Note: the PDK is modified. The flow below ran on IHP SG13G2 with a modified .lib file, in which the cells' delays, pin capacitances and power were randomly rescaled. The results are therefore not those of the original IHP SG13G2. The other PDK files (.lef, .gds, wire RC) are unchanged.

**config.mk**
```make
export PLATFORM = ihp-sg13g2
export DESIGN_NAME = round_rr_share
export DESIGN_NICKNAME = d
export VERILOG_FILES = /design/src/rtl/round_rr_share.sv
export SDC_FILE = /design/constraint.sdc
export NUM_CORES = 1
export LEC_CHECK = 0
export BUFFER_PORTS_ARGS = -buffer_cell sg13g2_buf_2
export CAP_MARGIN = 0
export CORE_MARGIN = 18
export CORE_UTILIZATION = 54
export DETAILED_ROUTE_END_ITERATION = 16
export GPL_TIMING_DRIVEN = 0
export LIB_FILES = /design/modified/sg13g2_stdcell_typ_1p20V_25C.lib
export PLACE_DENSITY = 0.91
export SYNTH_ARGS = -nofsm -noshare
export SYNTH_HDL_FRONTEND = slang
export SYNTH_SLANG_ARGS = --single-unit
```
**constraint.sdc**
```tcl
create_clock -name clk -period 2.3 [get_ports clk]
set_input_delay 0.23 -clock clk [delete_from_list [all_inputs] [get_ports clk]]
set_output_delay 0.23 -clock clk [all_outputs]
set_load 0.02 [all_outputs]
```
**src/rtl/round_rr_share.sv**
```systemverilog
// round_rr_share
//   Two requesters share one round-half-to-even rounding stage. A two-way
//   round-robin arbiter picks a requester, the winner's value is rounded
//   (NBITS LSBs removed), and the result is registered with one cycle of
//   latency. The output register drains and refills in the same cycle, so
//   the block sustains one result per cycle.
//
// Parameters
//   DIN    data width of both inputs and the output
//   NBITS  number of LSBs removed by rounding (2 <= NBITS < DIN)
//
// Ports
//   clk, rst                 clock, synchronous active-high reset
//   din0_valid/data/ready    requester 0 handshake
//   din1_valid/data/ready    requester 1 handshake
//   dout_valid/data/src      registered rounded result and its requester
//   dout_ready               consumer accepts dout
module round_rr_share #(
   parameter int DIN   = 16,
   parameter int NBITS = 4
) (
   input  logic           clk,
   input  logic           rst,
   input  logic           din0_valid,
   input  logic [DIN-1:0] din0_data,
   output logic           din0_ready,
   input  logic           din1_valid,
   input  logic [DIN-1:0] din1_data,
   output logic           din1_ready,
   output logic           dout_valid,
   output logic [DIN-1:0] dout_data,
   output logic           dout_src,
   input  logic           dout_ready
);

   logic           lg;        // index of the last granted requester
   logic           slot_free;
   logic           grant0;
   logic           grant1;
   logic           xfer;
   logic           sel;
   logic [DIN-1:0] sel_data;
   logic [DIN-1:0] rounded;

   // Round-half-to-even: increment the kept part when the removed part is
   // above half (R & S), or exactly half and the kept LSB is odd (R & L).
   function automatic logic [DIN-1:0] round_rne(input logic [DIN-1:0] d);
      logic           l;
      logic           r;
      logic           s;
      logic [DIN-1:0] q;
      l = d[NBITS];
      r = d[NBITS-1];
      s = |d[NBITS-2:0];
      q = (d >> NBITS) + {{(DIN-1){1'b0}}, (r & (s | l))};
      // Shift drops any carry out of the MSB, giving modulo 2^DIN wrap.
      return q << NBITS;
   endfunction

   assign slot_free = ~dout_valid | dout_ready;

   // With both requesting, the one not granted last time wins.
   assign grant0 = din0_valid & (~din1_valid | lg);
   assign grant1 = din1_valid & (~din0_valid | ~lg);

   assign din0_ready = ~rst & slot_free & grant0;
   assign din1_ready = ~rst & slot_free & grant1;

   assign xfer     = din0_ready | din1_ready;
   assign sel      = din1_ready;
   assign sel_data = sel ? din1_data : din0_data;
   assign rounded  = round_rne(sel_data);

   always_ff @(posedge clk) begin
      if (rst) begin
         dout_valid <= 1'b0;
         dout_data  <= '0;
         dout_src   <= 1'b0;
         lg         <= 1'b1;
      end else if (xfer) begin
         // Covers both the empty-slot load and the drain-and-refill case.
         dout_valid <= 1'b1;
         dout_data  <= rounded;
         dout_src   <= sel;
         lg         <= sel;
      end else if (dout_ready) begin
         // Drained with nothing new: data and src keep their last values.
         dout_valid <= 1'b0;
      end
   end

endmodule

```
**ihp-sg13g2_excerpts/config.mk**
```make
# Some lines of ihp-sg13g2/config.mk
# The design's config.mk overrides what is set with ?=.
export DONT_USE_CELLS += \
sg13g2_lgcp_1 \
sg13g2_sighold \
sg13g2_slgcp_1 \
sg13g2_dfrbp_2
export IO_PLACER_V ?= Metal2
export IO_PLACER_H ?= Metal3
export CORE_MARGIN ?= 17.5
export PLACE_DENSITY ?= 0.65
export MIN_ROUTING_LAYER    ?= Metal2
export MAX_ROUTING_LAYER    ?= Metal5
```
**ihp-sg13g2_excerpts/tech.lef**
```lef
# Some lines of ihp-sg13g2/lef/sg13g2_tech.lef
LAYER Metal1
  TYPE ROUTING ;
  DIRECTION HORIZONTAL ;
  PITCH 0.42 ;
  WIDTH 0.16 ;
END Metal1
LAYER Metal2
  TYPE ROUTING ;
  DIRECTION VERTICAL ;
  PITCH 0.48 ;
  WIDTH 0.20 ;
END Metal2
LAYER Metal3
  TYPE ROUTING ;
  DIRECTION HORIZONTAL ;
  PITCH 0.42 ;
  WIDTH 0.20 ;
END Metal3
LAYER Metal4
  TYPE ROUTING ;
  DIRECTION VERTICAL ;
  PITCH 0.48 ;
  WIDTH 0.20 ;
END Metal4
LAYER Metal5
  TYPE ROUTING ;
  DIRECTION HORIZONTAL ;
  PITCH 0.42 ;
  WIDTH 0.20 ;
END Metal5
# Some lines of ihp-sg13g2/lef/sg13g2_stdcell.lef
SITE CoreSite
  CLASS CORE ;
  SIZE 0.48 BY 3.78 ;
END CoreSite
```
**ihp-sg13g2_excerpts/setRC.tcl**
```tcl
# Some lines of ihp-sg13g2/setRC.tcl
# Resistance in kohm and capacitance in pF, per um of wire. Final timing uses extracted values instead.
set_layer_rc -layer Metal2 -resistance 2.53519E-03 -capacitance 1.69121E-04
set_layer_rc -layer Metal3 -resistance 1.54329E-03 -capacitance 1.82832E-04
set_layer_rc -layer Metal4 -resistance 6.31424E-04 -capacitance 1.66454E-04
set_layer_rc -layer Metal5 -resistance 6.84051E-04 -capacitance 8.57431E-05
set_wire_rc -signal -resistance 2.07259E-03 -capacitance 1.73072E-04
set_wire_rc -clock -resistance 2.48603E-03 -capacitance 1.44812E-04
```
**ihp-sg13g2_excerpts/modified/cells.lib**
```liberty
/* Modified .lib (not the original IHP SG13G2 values) */
/* Excerpt of the modified library that the flow read. It holds, for a selection of cell families,
   the type with the most total area after synthesis (run 1). Some cells of the worst setup path
   after layout (run 1) are included. Delay tables are given for some arcs of that path, cut to the
   rows and columns near its slews and loads. Of an arc's conditions, only those that set its delay
   on the path are kept. Further tables are examples, with their first few index points only. Other
   cells, attributes and tables are omitted. */
/* /design/modified/sg13g2_stdcell_typ_1p20V_25C.lib (modified) */
library (sg13g2_stdcell_typ_1p20V_25C) {
  delay_model : table_lookup;
  capacitive_load_unit (1,pf);
  leakage_power_unit : "1pW";
  time_unit : "1ns";
  voltage_unit : "1V";
  nom_voltage : 1.2;
  power_lut_template (POWER_7x7ds1) {
    variable_1 : input_transition_time;
    variable_2 : total_output_net_capacitance;
  }
  lu_table_template (TIMING_DELAY_7x7ds1) {
    variable_1 : input_net_transition;
    variable_2 : total_output_net_capacitance;
  }
  power_lut_template (passive_POWER_7x1ds1) {
    variable_1 : input_transition_time;
  }
  cell (sg13g2_a221oi_1) {
    area : 14.5152;
    cell_leakage_power : 224.156;
    pin (Y) {
      direction : "output";
      function : "!((A1*A2)+(B1*B2)+C1)";
      timing () {
        related_pin : "A1";
        timing_sense : negative_unate;
        timing_type : combinational;
        when : "(A2 * B1 * !B2 * !C1)";
        cell_rise (TIMING_DELAY_7x7ds1) {
          index_1 ("0.0186, 0.0966, 0.174, 0.3294");
          index_2 ("0.001, 0.0234, 0.039");
          values ( \
            "0.117469, 0.338085, 0.489413", \
            "0.148651, 0.37158, 0.523284", \
            "0.170292, 0.396828, 0.548855", \
            "0.201365, 0.442147, 0.596185" \
          );
        }
      }
    }
    pin (A1) {
      direction : "input";
      capacitance : 0.00264023;
    }
    pin (A2) {
      direction : "input";
      capacitance : 0.0026722;
    }
    pin (B1) {
      direction : "input";
      capacitance : 0.00260283;
    }
    pin (B2) {
      direction : "input";
      capacitance : 0.00268833;
    }
    pin (C1) {
      direction : "input";
      capacitance : 0.00254175;
    }
  }
  cell (sg13g2_and4_1) {
    area : 14.5152;
    cell_leakage_power : 255.207;
    pin (X) {
      direction : "output";
      function : "(A*B*C*D)";
      timing () {
        related_pin : "A";
        timing_sense : positive_unate;
        timing_type : combinational;
        cell_rise (TIMING_DELAY_7x7ds1) {
          index_1 ("0.0186, 0.0966");
          index_2 ("0.001, 0.0234, 0.039");
          values ( \
            "0.0955777, 0.165186, 0.203463", \
            "0.120842, 0.191027, 0.229236" \
          );
        }
      }
    }
    pin (A) {
      direction : "input";
      capacitance : 0.00194321;
    }
    pin (B) {
      direction : "input";
      capacitance : 0.00204655;
    }
    pin (C) {
      direction : "input";
      capacitance : 0.00204278;
    }
    pin (D) {
      direction : "input";
      capacitance : 0.0020493;
    }
  }
  cell (sg13g2_buf_1) {
    area : 7.2576;
    cell_leakage_power : 124.658;
    pin (X) {
      direction : "output";
      function : "A";
      timing () {
        related_pin : "A";
        timing_sense : positive_unate;
        timing_type : combinational;
        cell_fall (TIMING_DELAY_7x7ds1) {
          index_1 ("0.0186, 0.0966");
          index_2 ("0.0234, 0.039");
          values ( \
            "0.0927863, 0.122786", \
            "0.122237, 0.152293" \
          );
        }
      }
    }
    pin (A) {
      direction : "input";
      capacitance : 0.0024671;
    }
  }
  cell (sg13g2_buf_8) {
    area : 23.5872;
    pin (X) {
      direction : "output";
      function : "A";
      timing () {
        related_pin : "A";
        timing_sense : positive_unate;
        timing_type : combinational;
        cell_fall (TIMING_DELAY_7x7ds1) {
          index_1 ("0.0186, 0.0966, 0.174");
          index_2 ("0.001, 0.1872");
          values ( \
            "0.0542151, 0.110582", \
            "0.0861703, 0.143578", \
            "0.107446, 0.166714" \
          );
        }
      }
    }
    pin (A) {
      direction : "input";
      capacitance : 0.0093367;
    }
  }
  cell (sg13g2_dfrbpq_1) {
    area : 48.9888;
    cell_leakage_power : 806.615;
    pin (Q) {
      direction : "output";
      function : "IQ";
      timing () {
        related_pin : "CLK";
        timing_sense : non_unate;
        timing_type : rising_edge;
        cell_rise (TIMING_DELAY_7x7ds1) {
          index_1 ("0.0186, 0.0966, 0.174");
          index_2 ("0.001, 0.0234");
          values ( \
            "0.0984766, 0.13958", \
            "0.122146, 0.163612", \
            "0.138318, 0.179707" \
          );
        }
      }
    }
    pin (CLK) {
      direction : "input";
      capacitance : 0.0025758;
      internal_power () {
        rise_power (passive_POWER_7x1ds1) {
          index_1 ("0.0186, 0.0966, 0.174");
          values ( \
            "0.0201052, 0.0194021, 0.0194502" \
          );
        }
      }
    }
    pin (D) {
      direction : "input";
      capacitance : 0.00132025;
    }
    pin (RESET_B) {
      direction : "input";
      capacitance : 0.00473059;
    }
    ff (IQ,IQN) {
      clear : "RESET_B'";
      clocked_on : "CLK";
      next_state : "D";
    }
  }
  cell (sg13g2_inv_1) {
    area : 5.4432;
    cell_leakage_power : 79.384;
    pin (Y) {
      direction : "output";
      function : "!(A)";
    }
    pin (A) {
      direction : "input";
      capacitance : 0.00272408;
    }
  }
  cell (sg13g2_inv_8) {
    area : 18.144;
    pin (Y) {
      direction : "output";
      function : "!(A)";
      timing () {
        related_pin : "A";
        timing_sense : negative_unate;
        timing_type : combinational;
        cell_rise (TIMING_DELAY_7x7ds1) {
          index_1 ("0.0186, 0.0966");
          index_2 ("0.001, 0.1872");
          values ( \
            "0.013392, 0.0693949", \
            "0.0246407, 0.104152" \
          );
        }
      }
    }
    pin (A) {
      direction : "input";
      capacitance : 0.0213282;
    }
  }
  cell (sg13g2_mux2_1) {
    area : 18.144;
    cell_leakage_power : 431.093;
    pin (X) {
      direction : "output";
      function : "(!S*A0)+(S*A1)";
      internal_power () {
        related_pin : "S";
        rise_power (POWER_7x7ds1) {
          index_1 ("0.0186, 0.0966");
          index_2 ("0.001, 0.0234");
          values ( \
            "0.0111644, 0.0116326", \
            "0.0110521, 0.0114965" \
          );
        }
      }
    }
    pin (A0) {
      direction : "input";
      capacitance : 0.00233566;
    }
    pin (A1) {
      direction : "input";
      capacitance : 0.00242307;
    }
    pin (S) {
      direction : "input";
      capacitance : 0.00424226;
    }
  }
  cell (sg13g2_mux2_2) {
    area : 19.9584;
    pin (X) {
      direction : "output";
      function : "(!S*A0)+(S*A1)";
      timing () {
        related_pin : "S";
        timing_sense : negative_unate;
        timing_type : combinational;
        when : "(A0 * !A1)";
        cell_fall (TIMING_DELAY_7x7ds1) {
          index_1 ("0.0186, 0.0966, 0.174");
          index_2 ("0.001, 0.0468");
          values ( \
            "0.182354, 0.271952", \
            "0.220381, 0.310266", \
            "0.244671, 0.334335" \
          );
        }
      }
    }
    pin (A0) {
      direction : "input";
      capacitance : 0.00232855;
    }
    pin (A1) {
      direction : "input";
      capacitance : 0.00241523;
    }
    pin (S) {
      direction : "input";
      capacitance : 0.00423543;
    }
  }
  cell (sg13g2_nand2_1) {
    area : 7.2576;
    cell_leakage_power : 145.43;
    pin (Y) {
      direction : "output";
      function : "!(A*B)";
      internal_power () {
        related_pin : "B";
        rise_power (POWER_7x7ds1) {
          index_1 ("0.0186, 0.0966");
          index_2 ("0.001, 0.0234");
          values ( \
            "0.00247441, 0.00266157", \
            "0.0022809, 0.00248889" \
          );
        }
      }
    }
    pin (A) {
      direction : "input";
      capacitance : 0.0031168;
    }
    pin (B) {
      direction : "input";
      capacitance : 0.00321637;
    }
  }
  cell (sg13g2_nand3b_1) {
    area : 12.7008;
    pin (Y) {
      direction : "output";
      function : "!(!A_N*B*C)";
      timing () {
        related_pin : "A_N";
        timing_sense : positive_unate;
        timing_type : combinational;
        cell_rise (TIMING_DELAY_7x7ds1) {
          index_1 ("0.0186, 0.0966, 0.174, 0.3294");
          index_2 ("0.001, 0.0234");
          values ( \
            "0.0406318, 0.08843", \
            "0.0653768, 0.113643", \
            "0.0810914, 0.129685", \
            "0.103456, 0.153212" \
          );
        }
      }
    }
    pin (A_N) {
      direction : "input";
      capacitance : 0.00240036;
    }
    pin (B) {
      direction : "input";
      capacitance : 0.00321094;
    }
    pin (C) {
      direction : "input";
      capacitance : 0.00322903;
    }
  }
  cell (sg13g2_nand4_1) {
    area : 10.8864;
    pin (Y) {
      direction : "output";
      function : "!(A*B*C*D)";
      timing () {
        related_pin : "B";
        timing_sense : negative_unate;
        timing_type : combinational;
        cell_fall (TIMING_DELAY_7x7ds1) {
          index_1 ("0.0186, 0.0966");
          index_2 ("0.001, 0.0234");
          values ( \
            "0.0527052, 0.184407", \
            "0.0718573, 0.208106" \
          );
        }
      }
    }
    pin (A) {
      direction : "input";
      capacitance : 0.00310071;
    }
    pin (B) {
      direction : "input";
      capacitance : 0.00325117;
    }
    pin (C) {
      direction : "input";
      capacitance : 0.0032714;
    }
    pin (D) {
      direction : "input";
      capacitance : 0.00323929;
    }
  }
  cell (sg13g2_nor3_1) {
    area : 9.072;
    cell_leakage_power : 159.741;
    pin (Y) {
      direction : "output";
      function : "!(A+B+C)";
      timing () {
        related_pin : "A";
        timing_sense : negative_unate;
        timing_type : combinational;
        cell_rise (TIMING_DELAY_7x7ds1) {
          index_1 ("0.0186, 0.0966, 0.174");
          index_2 ("0.001, 0.0234");
          values ( \
            "0.04606, 0.165361", \
            "0.061404, 0.18179", \
            "0.0707226, 0.19481" \
          );
        }
      }
    }
    pin (A) {
      direction : "input";
      capacitance : 0.00316153;
    }
    pin (B) {
      direction : "input";
      capacitance : 0.00317337;
    }
    pin (C) {
      direction : "input";
      capacitance : 0.0030437;
    }
  }
  cell (sg13g2_o21ai_1) {
    area : 9.072;
    cell_leakage_power : 157.034;
    pin (Y) {
      direction : "output";
      function : "!((A1+A2)*B1)";
      timing () {
        related_pin : "A1";
        timing_sense : negative_unate;
        timing_type : combinational;
        cell_rise (TIMING_DELAY_7x7ds1) {
          index_1 ("0.0186, 0.0966");
          index_2 ("0.001, 0.0234");
          values ( \
            "0.062831, 0.210209", \
            "0.0896274, 0.24067" \
          );
        }
      }
    }
    pin (A1) {
      direction : "input";
      capacitance : 0.00337155;
    }
    pin (A2) {
      direction : "input";
      capacitance : 0.0033406;
    }
    pin (B1) {
      direction : "input";
      capacitance : 0.00320963;
    }
  }
  cell (sg13g2_or3_1) {
    area : 12.7008;
    cell_leakage_power : 217.023;
    pin (X) {
      direction : "output";
      function : "(A+B+C)";
      timing () {
        related_pin : "A";
        timing_sense : positive_unate;
        timing_type : combinational;
        cell_rise (TIMING_DELAY_7x7ds1) {
          index_1 ("0.0186, 0.0966, 0.174");
          index_2 ("0.001, 0.0234");
          values ( \
            "0.0445439, 0.0912159", \
            "0.072755, 0.119699", \
            "0.0919349, 0.139633" \
          );
        }
      }
    }
    pin (A) {
      direction : "input";
      capacitance : 0.00217915;
    }
    pin (B) {
      direction : "input";
      capacitance : 0.00212321;
    }
    pin (C) {
      direction : "input";
      capacitance : 0.00201859;
    }
  }
  cell (sg13g2_tiehi) {
    area : 7.2576;
    cell_leakage_power : 93.4864;
    pin (L_HI) {
      direction : "output";
      function : "1";
    }
  }
  cell (sg13g2_xnor2_1) {
    area : 14.5152;
    cell_leakage_power : 222.034;
    pin (Y) {
      direction : "output";
      function : "!(A^B)";
      timing () {
        related_pin : "A";
        timing_sense : non_unate;
        timing_type : combinational;
        cell_rise (TIMING_DELAY_7x7ds1) {
          index_1 ("0.0186, 0.0966");
          index_2 ("0.001, 0.0234");
          values ( \
            "0.0375333, 0.128626", \
            "0.0565371, 0.150822" \
          );
        }
      }
    }
    pin (A) {
      direction : "input";
      capacitance : 0.00607153;
    }
    pin (B) {
      direction : "input";
      capacitance : 0.00549537;
    }
  }
}
```
Results with the modified .lib:
# Cells and area after synthesis (run 1), for the excerpt's cell types
[synth_cell_usage]
columns = ["lib_cell", "count", "total_area_um2"]
rows = [
  ["dfrbpq_1", 15, 734.8],
  ["mux2_1", 13, 235.9],
  ["nand2_1", 18, 130.6],
  ["a221oi_1", 6, 87.1],
  ["and4_1", 6, 87.1],
  ["xnor2_1", 6, 87.1],
  ["o21ai_1", 9, 81.6],
  ["buf_1", 8, 58.1],
  ["inv_1", 10, 54.4],
  ["buf_8", 2, 47.2],
  ["nand4_1", 4, 43.5],
  ["nand3b_1", 3, 38.1],
  ["nor3_1", 4, 36.3],
  ["mux2_2", 1, 20.0],
  ["inv_8", 1, 18.1],
  ["or3_1", 1, 12.7],
  ["tiehi", 1, 7.3],
  ["other types (12)", 45, 444.5],
  ["total", 153, 2224.5],
]

# Worst setup path after layout (run 1), arc by arc
# Loads are pin plus wire capacitance. Wire resistance can move a delay away from a plain table lookup.
[layout_launch]
path_kind = "input to register"
port_arrival_ns = 0.2300
[layout_arcs]
columns = ["lib_cell", "arc", "edge_in_out", "wire_delay_in_ns", "input_transition_ns", "fanout", "load_cap_pF", "cell_delay_ns"]
rows = [
  ["buf_2", "A->X", "fall->fall", 0.0000, 0.0001, 2, 0.0062, 0.0510],
  ["buf_1", "A->X", "fall->fall", 0.0000, 0.0190, 8, 0.0301, 0.1056],
  ["inv_1", "A->Y", "fall->rise", 0.0001, 0.0850, 2, 0.0076, 0.0507],
  ["nand4_1", "B->Y", "rise->fall", 0.0000, 0.0405, 1, 0.0129, 0.1286],
  ["buf_8", "A->X", "fall->fall", 0.0002, 0.1263, 6, 0.0492, 0.1092],
  ["inv_8", "A->Y", "fall->rise", 0.0003, 0.0310, 6, 0.0388, 0.0272],
  ["mux2_2", "S->X", "rise->fall", 0.0001, 0.0232, 2, 0.0154, 0.2128],
  ["buf_8", "A->X", "fall->fall", 0.0002, 0.0608, 3, 0.0161, 0.0761],
  ["buf_1", "A->X", "fall->fall", 0.0001, 0.0197, 8, 0.0359, 0.1172],
  ["a221oi_1", "A1->Y", "fall->rise", 0.0002, 0.1000, 1, 0.0069, 0.2081],
  ["nand3b_1", "A_N->Y", "rise->rise", 0.0001, 0.1664, 1, 0.0032, 0.0844],
]
[layout_path_end]
arrival_ns = 1.4024
t_required_ns = 2.3782
setup_slack_ns = 0.9758

Results with the modified .lib:
==> metrics.csv, run 1 <==
metric,value,unit
Post-CTS Setup Bufs,0,
std cell rows,16,
Crit path required time,2.38,ns
final-report max-slew violation count,0,
multi-input logic area,1280,sq um
PortBufs,52,
crit path DAT,1.40,ns
pin count of the biggest net entering global routing,9,
Routed WL,5560,um
synthesis-stage register bit count,15,
initial antenna violation count,0,
grt ovf,0,
setup ws final,0.976,ns
clk slew on worst S/H paths,0.04,ns
hold slack,0.170,ns
Final Hold Fails,0,
number of global-route vias before repair,1313,
RSZ-0062 raised after global routing,no,
register area share after synthesis,33.0,%
CTS HTree Levels,2,
post-synth cell types,29,
Die X,100,um
crit start category,primary input,
pre-CTS WS,0.849,ns
Vias,1306,
Placeable Area,3860,sq um
fin crit share,57.6,%
Layout area overhead,31.3,%
Skew-Pair Late Insertion Delay,0.15,ns
Mean Syn Cell Area,14.5,sq um
clk root buf,buf_2,
Max rail drop VDD,2.14,mV
clk buf depth,2,
share of layout cells above drive strength 1,27.2,%
status,completed,
Tapcells,0,
largest fanout on the critical path,8,
Ports,57,
Routed Antenna Nets,0,
post-route minimum period,1.32,ns
Hold Crit Class,primary input to register,
starting DRC count in detailed routing,131,
fill count,176,
synth warn,1,
top-area cell type share of the netlist area,33.0,%
CTS Hold Bufs,0,
Yosys top cell by area,dfrbpq_1,
Final nets,273,
synthesized area,2220,sq um
area of the die,10000,sq um
crit end category,register,
Final Setup Violations,0,
synth top area cells,"dfrbpq_1 33%, mux2_1 11%, nand2_1 5.9%, nand3_1 5.3%, a221oi_1 3.9%",
max_slew headroom,91.8,%
first-pass GRT wire length,8450,um
ANT cells,0,
setup skew after layout,0.00248,ns
gpl congestion,0.567,
Vias/cell,5.56,
Synth Flop Type,dfrbpq_1,
HPWL Detailed,4770,um
Remaining DRCs,0,
setup TNS,0,ns
Avg WL per Cell,23.6,um
first drt pass iteration count,4,
CTS tree,built,
Max Freq,755,MHz
Tot GR Track Use,8.02,%
Syn Inst Count,153,
number of max-cap violations,0,
max-fanout violation count,0,
critical path type,primary input to register,
CTS buffer count,5,
static leakage,0.119,uW
Initial Util,57.6,%
Sequential Area,735,sq um
Worst Tran Pin Value,0.207,ns
R2R Setup Slk,1.10,ns
Sinks on Clock Net,15,
PwrDens,325,nW/um^2
post-CTS sizing,0,
die height,100,um
Final Total Pwr,951,uW
[cell type report]
class                           instances  share of cell area (%)
Buffer                                 12                    4.22
Clock buffer                            5                    1.55
Clock inverter                          1                   0.186
Inverter                               11                    2.48
Multi-Input combinational cell        113                    43.8
Sequential cell                        15                    25.2
Tie cell                               19                    4.72
Timing Repair Buffer                   59                    17.9
[flip-flops by register name, indices dropped and copies added (netlist names)]
name and flops:
lg 1, dout_data 12, dout_src 1, dout_valid 1
[worst max-delay path, stage by stage]
cell and delay, ns:
buf_2 0.05, buf_1 0.11, inv_1 0.05, nand4_1 0.13, buf_8 0.11, inv_8 0.03, mux2_2 0.21, buf_8 0.08
buf_1 0.12, a221oi_1 0.21, nand3b_1 0.08
[placed cells by master (no fill, tap or decap), types with 8 or more instances in the layout]
master	netlist	layout
nand2_1	18	18
dfrbpq_1	15	15
o21ai_1	9	9
tiehi	1	15
buf_2	2	59
and2_1	8	8
nand3_1	13	13
inv_1	10	11
buf_1	8	15
mux2_1	13	13
[per-stage QoR]
step / cells / cell area, sq um / utilization [%]
after floorplan: 170 / 2350 / -
after global placement: 222 / 2820 / 73.0
after detailed placement: 229 / 2870 / 74.3
after CTS: 235 / 2920 / 75.7
after global routing: 235 / 2920 / 75.7
final: 235 / 2920 / 75.7
[synthesized netlist by cell type, types with 3 or more instances]
cell	number
nand2_1	18
dfrbpq_1	15
mux2_1	13
nand3_1	13
inv_1	10
o21ai_1	9
and2_1	8
buf_1	8
a221oi_1	6
and4_1	6
xnor2_1	6
a21oi_1	5
xor2_1	5
nand4_1	4
nor3_1	4
nand3b_1	3
nor2b_1	3
[layer usage]
metal | share of wire (%) | up-vias | GRT usage [%] | routed length [um]
Metal1 | - | 688 | - | -
Metal2 | 54 | 565 | 21.4 | 3010
Metal3 | 42 | 53 | 11.7 | 2320
Metal4 | 4.1 | 0 | 0.199 | 228
Metal5 | 0 | - | 0 | 0
[power breakdown]
group	internal [uW]	switching (uW)
clock	45.6	56.7
combinational	74.7	77.7
sequential	688	7.47
[cell families after synthesis]
family,Yosys count,synth area share (%)
AO/OA/AOI/OAI,22,10.8
buffers and inverters,23,8.81
AND/OR/NAND/NOR,66,28.1
flip-flops,15,33.0
XOR/XNOR,11,7.18
other,2,0.653
multiplexers,14,11.5
[final timing paths]
kind	from	to	depth (start not counted)
max	rst	dout_data[14]	11
min	rst	dout_data[5]	2
max reg2reg	dout_valid	dout_data[14]	9
min reg2reg	dout_data[9]	dout_data[9]	2
Power figures use the tool's default switching activity.
==> inputs of run 2 (changes only) <==
--- a/config.mk
+++ b/config.mk
@@ -8,11 +8,11 @@
 export BUFFER_PORTS_ARGS = -buffer_cell sg13g2_buf_2
 export CAP_MARGIN = 0
 export CORE_MARGIN = 18
-export CORE_UTILIZATION = 54
+export CORE_UTILIZATION = 50
 export DETAILED_ROUTE_END_ITERATION = 16
 export GPL_TIMING_DRIVEN = 0
 export LIB_FILES = /design/modified/sg13g2_stdcell_typ_1p20V_25C.lib
-export PLACE_DENSITY = 0.91
+export PLACE_DENSITY = 0.85
 export SYNTH_ARGS = -nofsm -noshare
 export SYNTH_HDL_FRONTEND = slang
 export SYNTH_SLANG_ARGS = --single-unit
==> constraint.sdc (replaced) <==
create_clock -name clk -period 1.28 [get_ports clk]
set_input_delay 0.128 -clock clk [delete_from_list [all_inputs] [get_ports clk]]
set_output_delay 0.128 -clock clk [all_outputs]
set_load 0.02 [all_outputs]
Results with the modified .lib:
==> metrics.csv, run 2 (synthesis results as in run 1) <==
metric,value,unit,change
Layout area overhead,31.3,%,unchanged
max_slew headroom,92.6,%,+0.84 points
largest fanout on the critical path,8,,unchanged
die height,103,um,+2.5%
post-route minimum period,1.16,ns,
setup TNS,0,ns,unchanged
Tapcells,0,,unchanged
Hold Path Origin,rst,,
CP max stage delay,0.21,ns,about the same
Max rail drop VDD,3.24,mV,+51%
Vias/cell,5.17,,-7.0%
PortBufs,52,,unchanged
std cell rows,17,,+1
max-fanout violation count,0,,unchanged
Post-CTS Setup Bufs,0,,unchanged
Initial Util,52.3,%,-5.4 points
Skew-Pair Late Insertion Delay,0.16,ns,about the same
static leakage,0.144,uW,+21%
Die X,103,um,+2.5%
PwrDens,582,nW/um^2,+79%
first-pass GRT wire length,7670,um,-9.3%
Hold Crit Class,primary input to register,,
setup skew after layout,0.00860,ns,+0.00612 ns
Final Total Pwr,1700,uW,+79%
ANT cells,0,,unchanged
Final nets,273,,unchanged
Final Setup Violations,0,,unchanged
R2R Setup Slk,0.12,ns,-0.98 ns
Ports,57,,unchanged
number of max-cap violations,0,,unchanged
Avg WL per Cell,20.5,um,-13%
hold slack,0.0604,ns,-0.110 ns
R2R depth,9,,unchanged
first drt pass iteration count,4,,unchanged
Hold Crit Depth,2,,unchanged
crit path buf inv count,7,,unchanged
share of layout cells above drive strength 1,27.2,%,unchanged
starting DRC count in detailed routing,72,,-45%
pin count of the biggest net entering global routing,9,,unchanged
"Design Area, Final",2920,sq um,unchanged
critical path type,primary input to register,,
multi-input logic area,1280,sq um,unchanged
max FFs per register,12,,unchanged
Routed Antenna Nets,0,,unchanged
RSZ-0062 raised after global routing,no,,
Sequential Area,735,sq um,unchanged
Max Freq,859,MHz,
Hold Path End,dout_valid,,
fill count,246,,+40%
fin crit share,90.9,%,
Vias,1214,,-7.0%
status,completed,,
grt ovf,0,,unchanged
Crit path required time,1.36,ns,-1.02 ns
Post-Place Cell Area,2870,sq um,unchanged
RR Startpoint,dout_valid,,
gpl congestion,0.565,,-0.37%
CTS HTree Levels,2,,unchanged
worst-path cell chain,buf_2 > buf_1 > inv_1 > nand4_1 > buf_8 > inv_8 > mux2_2 > buf_8 > buf_1 > a221oi_1 > nand3b_1,,
crit path DAT,1.25,ns,-0.15 ns
clk buf depth,2,,unchanged
Sinks on Clock Net,15,,unchanged
clk root buf,buf_2,,
most flop-heavy register,dout_data,,
Final Hold Fails,0,,unchanged
Remaining DRCs,0,,unchanged
Placeable Area,4260,sq um,+10%
post-CTS sizing,0,,unchanged
Tot GR Track Use,6.67,%,-1.4 points
CTS tree,built,,
"Slowest-stage cell, CP",mux2_2,,
RR Endpoint,dout_data[13],,
most frequent cells in the layout,"59 x buf_2, 18 x nand2_1, 15 x buf_1, 15 x dfrbpq_1, 15 x tiehi",,
pre-CTS WS,-0.0432,ns,-0.892 ns
setup ws final,0.116,ns,-0.859 ns
Routed WL,4830,um,-13%
crit start category,primary input,,
"most common cell after layout, fill and taps aside",buf_2,,
crit end category,register,,
"delay-heaviest family, CP",buffers and inverters,,
CTS Hold Bufs,0,,unchanged
final-report max-slew violation count,0,,unchanged
clk slew on worst S/H paths,0.04,ns,about the same
initial antenna violation count,0,,unchanged
number of global-route vias before repair,1316,,+0.23%
Worst Tran Pin Value,0.186,ns,-0.0212 ns
CTS buffer count,5,,unchanged
area of the die,10500,sq um,+5.1%
HPWL Detailed,4170,um,-13%
-- run 2: power breakdown --
group | internal [uW] | switching (uW)
Clock | 81.8 | 102
Sequential | 1240 | 12.8
Combinational | 134 | 132
Total | 1450 | 246
-- run 2: routing by layer --
layer / wire length, um / part of all wire, % / track usage (%)
Metal2: 2520 / 52 / 16.8
Metal5: 0 / 0 / 0
Metal3: 2210 / 46 / 10.7
Metal4: 96 / 2.0 / 0
-- run 2: stage by stage --
| step | util, % | instances |
|---|---|---|
| detailed placement | 67.4 | 229 |
| global placement | 66.2 | 222 |
| finish | 68.6 | 235 |
| floorplan | - | 170 |
| CTS | 68.6 | 235 |
| global route | 68.6 | 235 |
-- run 2: worst max path at each step --
stage,from,to,depth (start not counted)
floorplan,dout_ready,dout_data[11],8
global placement,rst,dout_data[11],9
detailed placement,rst,dout_data[14],11
CTS,rst,dout_data[14],11
global route,dout_valid,dout_data[13],9
finish,rst,dout_data[13],11
-- run 2: cell type report --
type                       instances  area share (%)
timing repair buffer              59            17.9
inverter                          11            2.48
multi-input combinational        113            43.8
clock buffer                       5            1.55
sequential                        15            25.2
clock inverter                     1           0.186
tie                               19            4.72
buffer                            12            4.22
==> inputs of run 3 (changes only) <==
--- a/config.mk
+++ b/config.mk
@@ -10,9 +10,11 @@
 export CORE_MARGIN = 18
 export CORE_UTILIZATION = 50
 export DETAILED_ROUTE_END_ITERATION = 16
+export GPL_ROUTABILITY_DRIVEN = 0
 export GPL_TIMING_DRIVEN = 0
 export LIB_FILES = /design/modified/sg13g2_stdcell_typ_1p20V_25C.lib
 export PLACE_DENSITY = 0.85
+export RECOVER_POWER = 25
 export SYNTH_ARGS = -nofsm -noshare
 export SYNTH_HDL_FRONTEND = slang
 export SYNTH_SLANG_ARGS = --single-unit
Results with the modified .lib:
==> metrics.csv, run 3 (synthesis results as in run 1) <==
metric,value,unit,change
crit path DAT,1.24,ns,about the same
CTS tree,built,,
crit start category,primary input,,
setup ws final,0.117,ns,+0.000121 ns
grt ovf,0,,unchanged
HPWL Detailed,4170,um,unchanged
Remaining DRCs,0,,unchanged
Metal4 Usage GRT,0,%,unchanged
first-pass GRT wire length,7670,um,unchanged
multi-input logic area,1280,sq um,unchanged
Vias,1201,,-1.1%
Sinks on Clock Net,15,,unchanged
Max Freq,860,MHz,about the same
Tapcells,0,,unchanged
RSZ-0062 raised after global routing,no,,
crit end category,register,,
non-filler instance count after layout,235,,unchanged
CTS buffer count,5,,unchanged
Worst Tran Pin Value,0.186,ns,+0.000582 ns
post-CTS sizing,0,,unchanged
R2R Setup Slk,0.12,ns,about the same
first drt pass iteration count,4,,unchanged
area of the die,10500,sq um,unchanged
Final nets,273,,unchanged
most flop-heavy register,dout_data,,
Final Total Pwr,1700,uW,-0.22%
status,completed,,
routed wire length on Metal4,106,um,+10%
pre-CTS WS,-0.0432,ns,unchanged
die height,103,um,unchanged
Sequential Area,735,sq um,unchanged
Post-CTS Setup Bufs,0,,unchanged
Die X,103,um,unchanged
Layout area overhead,30.9,%,
fill count,247,,+0.41%
clk slew on worst S/H paths,0.04,ns,about the same
clk buf depth,2,,unchanged
largest fanout on the critical path,8,,unchanged
placed cells,229,,unchanged
Ports,57,,unchanged
Crit path required time,1.36,ns,about the same
max_slew headroom,92.6,%,about the same
Hold Crit Class,primary input to register,,
Initial Util,52.3,%,unchanged
post-route minimum period,1.16,ns,-0.000121 ns
final-report max-slew violation count,0,,unchanged
max-fanout violation count,0,,unchanged
Avg WL per Cell,20.4,um,-0.56%
Final Setup Violations,0,,unchanged
share of layout cells above drive strength 1,25.1,%,-2.1 points
Routed Antenna Nets,0,,unchanged
starting DRC count in detailed routing,67,,-6.9%
Vias/cell,5.11,,-1.1%
CTS HTree Levels,2,,unchanged
max FFs per register,12,,unchanged
Tot GR Track Use,6.67,%,unchanged
CTS Hold Bufs,0,,unchanged
pin count of the biggest net entering global routing,9,,unchanged
fin crit share,90.9,%,about the same
Routed WL,4800,um,-0.56%
most frequent cells in the layout,"54 x buf_2, 20 x buf_1, 18 x nand2_1",,
Skew-Pair Late Insertion Delay,0.16,ns,about the same
ANT cells,0,,unchanged
post-route Metal2 wirelength,2520,um,about the same
Metal2 GRT Util,16.8,%,unchanged
setup skew after layout,0.00825,ns,-0.000352 ns
PortBufs,52,,unchanged
number of global-route vias before repair,1316,,unchanged
Hold Crit Depth,2,,unchanged
PwrDens,582,nW/um^2,about the same
std cell rows,17,,unchanged
initial antenna violation count,0,,unchanged
Final Hold Fails,0,,unchanged
critical path type,primary input to register,,
number of max-cap violations,0,,unchanged
Metal3 GRT Util,10.7,%,unchanged
GRT busiest layer,Metal2,,
DR WL Metal3,2170,um,-1.8%
Max rail drop VDD,3.24,mV,-0.16%
clk root buf,buf_2,,
"most common cell after layout, fill and taps aside",buf_2,,
Placeable Area,4260,sq um,unchanged
R2R depth,9,,unchanged
static leakage,0.145,uW,+0.56%
## run 3: cell types whose count changed in the layout (fill, tap and decap cells not counted)
| cell | previous run | this run |
|---|---|---|
| buf_1 | 15 | 20 |
| buf_2 | 59 | 54 |
## run 3: layer usage
layer	up-vias	part of all wire, %
Metal1	688	-
Metal2	488	53
Metal3	25	45
Metal4	0	2.2
Metal5	-	0
## run 3: power breakdown
part | switching, uW | internal (uW)
Sequential | 12.6 | 1240
Clock | 101 | 81.8
Combinational | 132 | 131
## run 3: area by class of cell
class                           count  area share, %
Clock inverter                      1          0.187
Sequential cell                    15           25.2
Inverter                           11           2.49
Timing Repair Buffer               59           17.6
Buffer                             12           4.24
Tie cell                           19           4.74
Clock buffer                        5           1.56
Multi-Input combinational cell    113           43.9
## run 3: worst max-delay path, stage by stage
cell	delay, ns
buf_2	0.05
buf_1	0.10
inv_1	0.05
nand4_1	0.12
buf_8	0.11
inv_8	0.03
mux2_2	0.21
buf_8	0.08
buf_1	0.12
a221oi_1	0.18
nand3b_1	0.08
## run 3: final timing paths
kind	from	to
worst max-delay path	rst	dout_data[14]
worst min-delay path	rst	dout_valid
worst max register to register	dout_valid	dout_data[14]
worst min register to register	dout_data[7]	dout_data[7]
## run 3: metrics by stage
step	utilization (%)	setup TNS [ns]	area (sq um)	hold slack, ns
2_1_floorplan	-	0	2350	0.169
6_report	68.4	0	2910	0.0613
3_5_place_dp	67.4	-0.194	2870	0.187
3_3_place_gp	66.2	0	2820	0.185
5_1_grt	68.4	0	2910	0.0523
4_1_cts	68.6	0	2920	0.0615
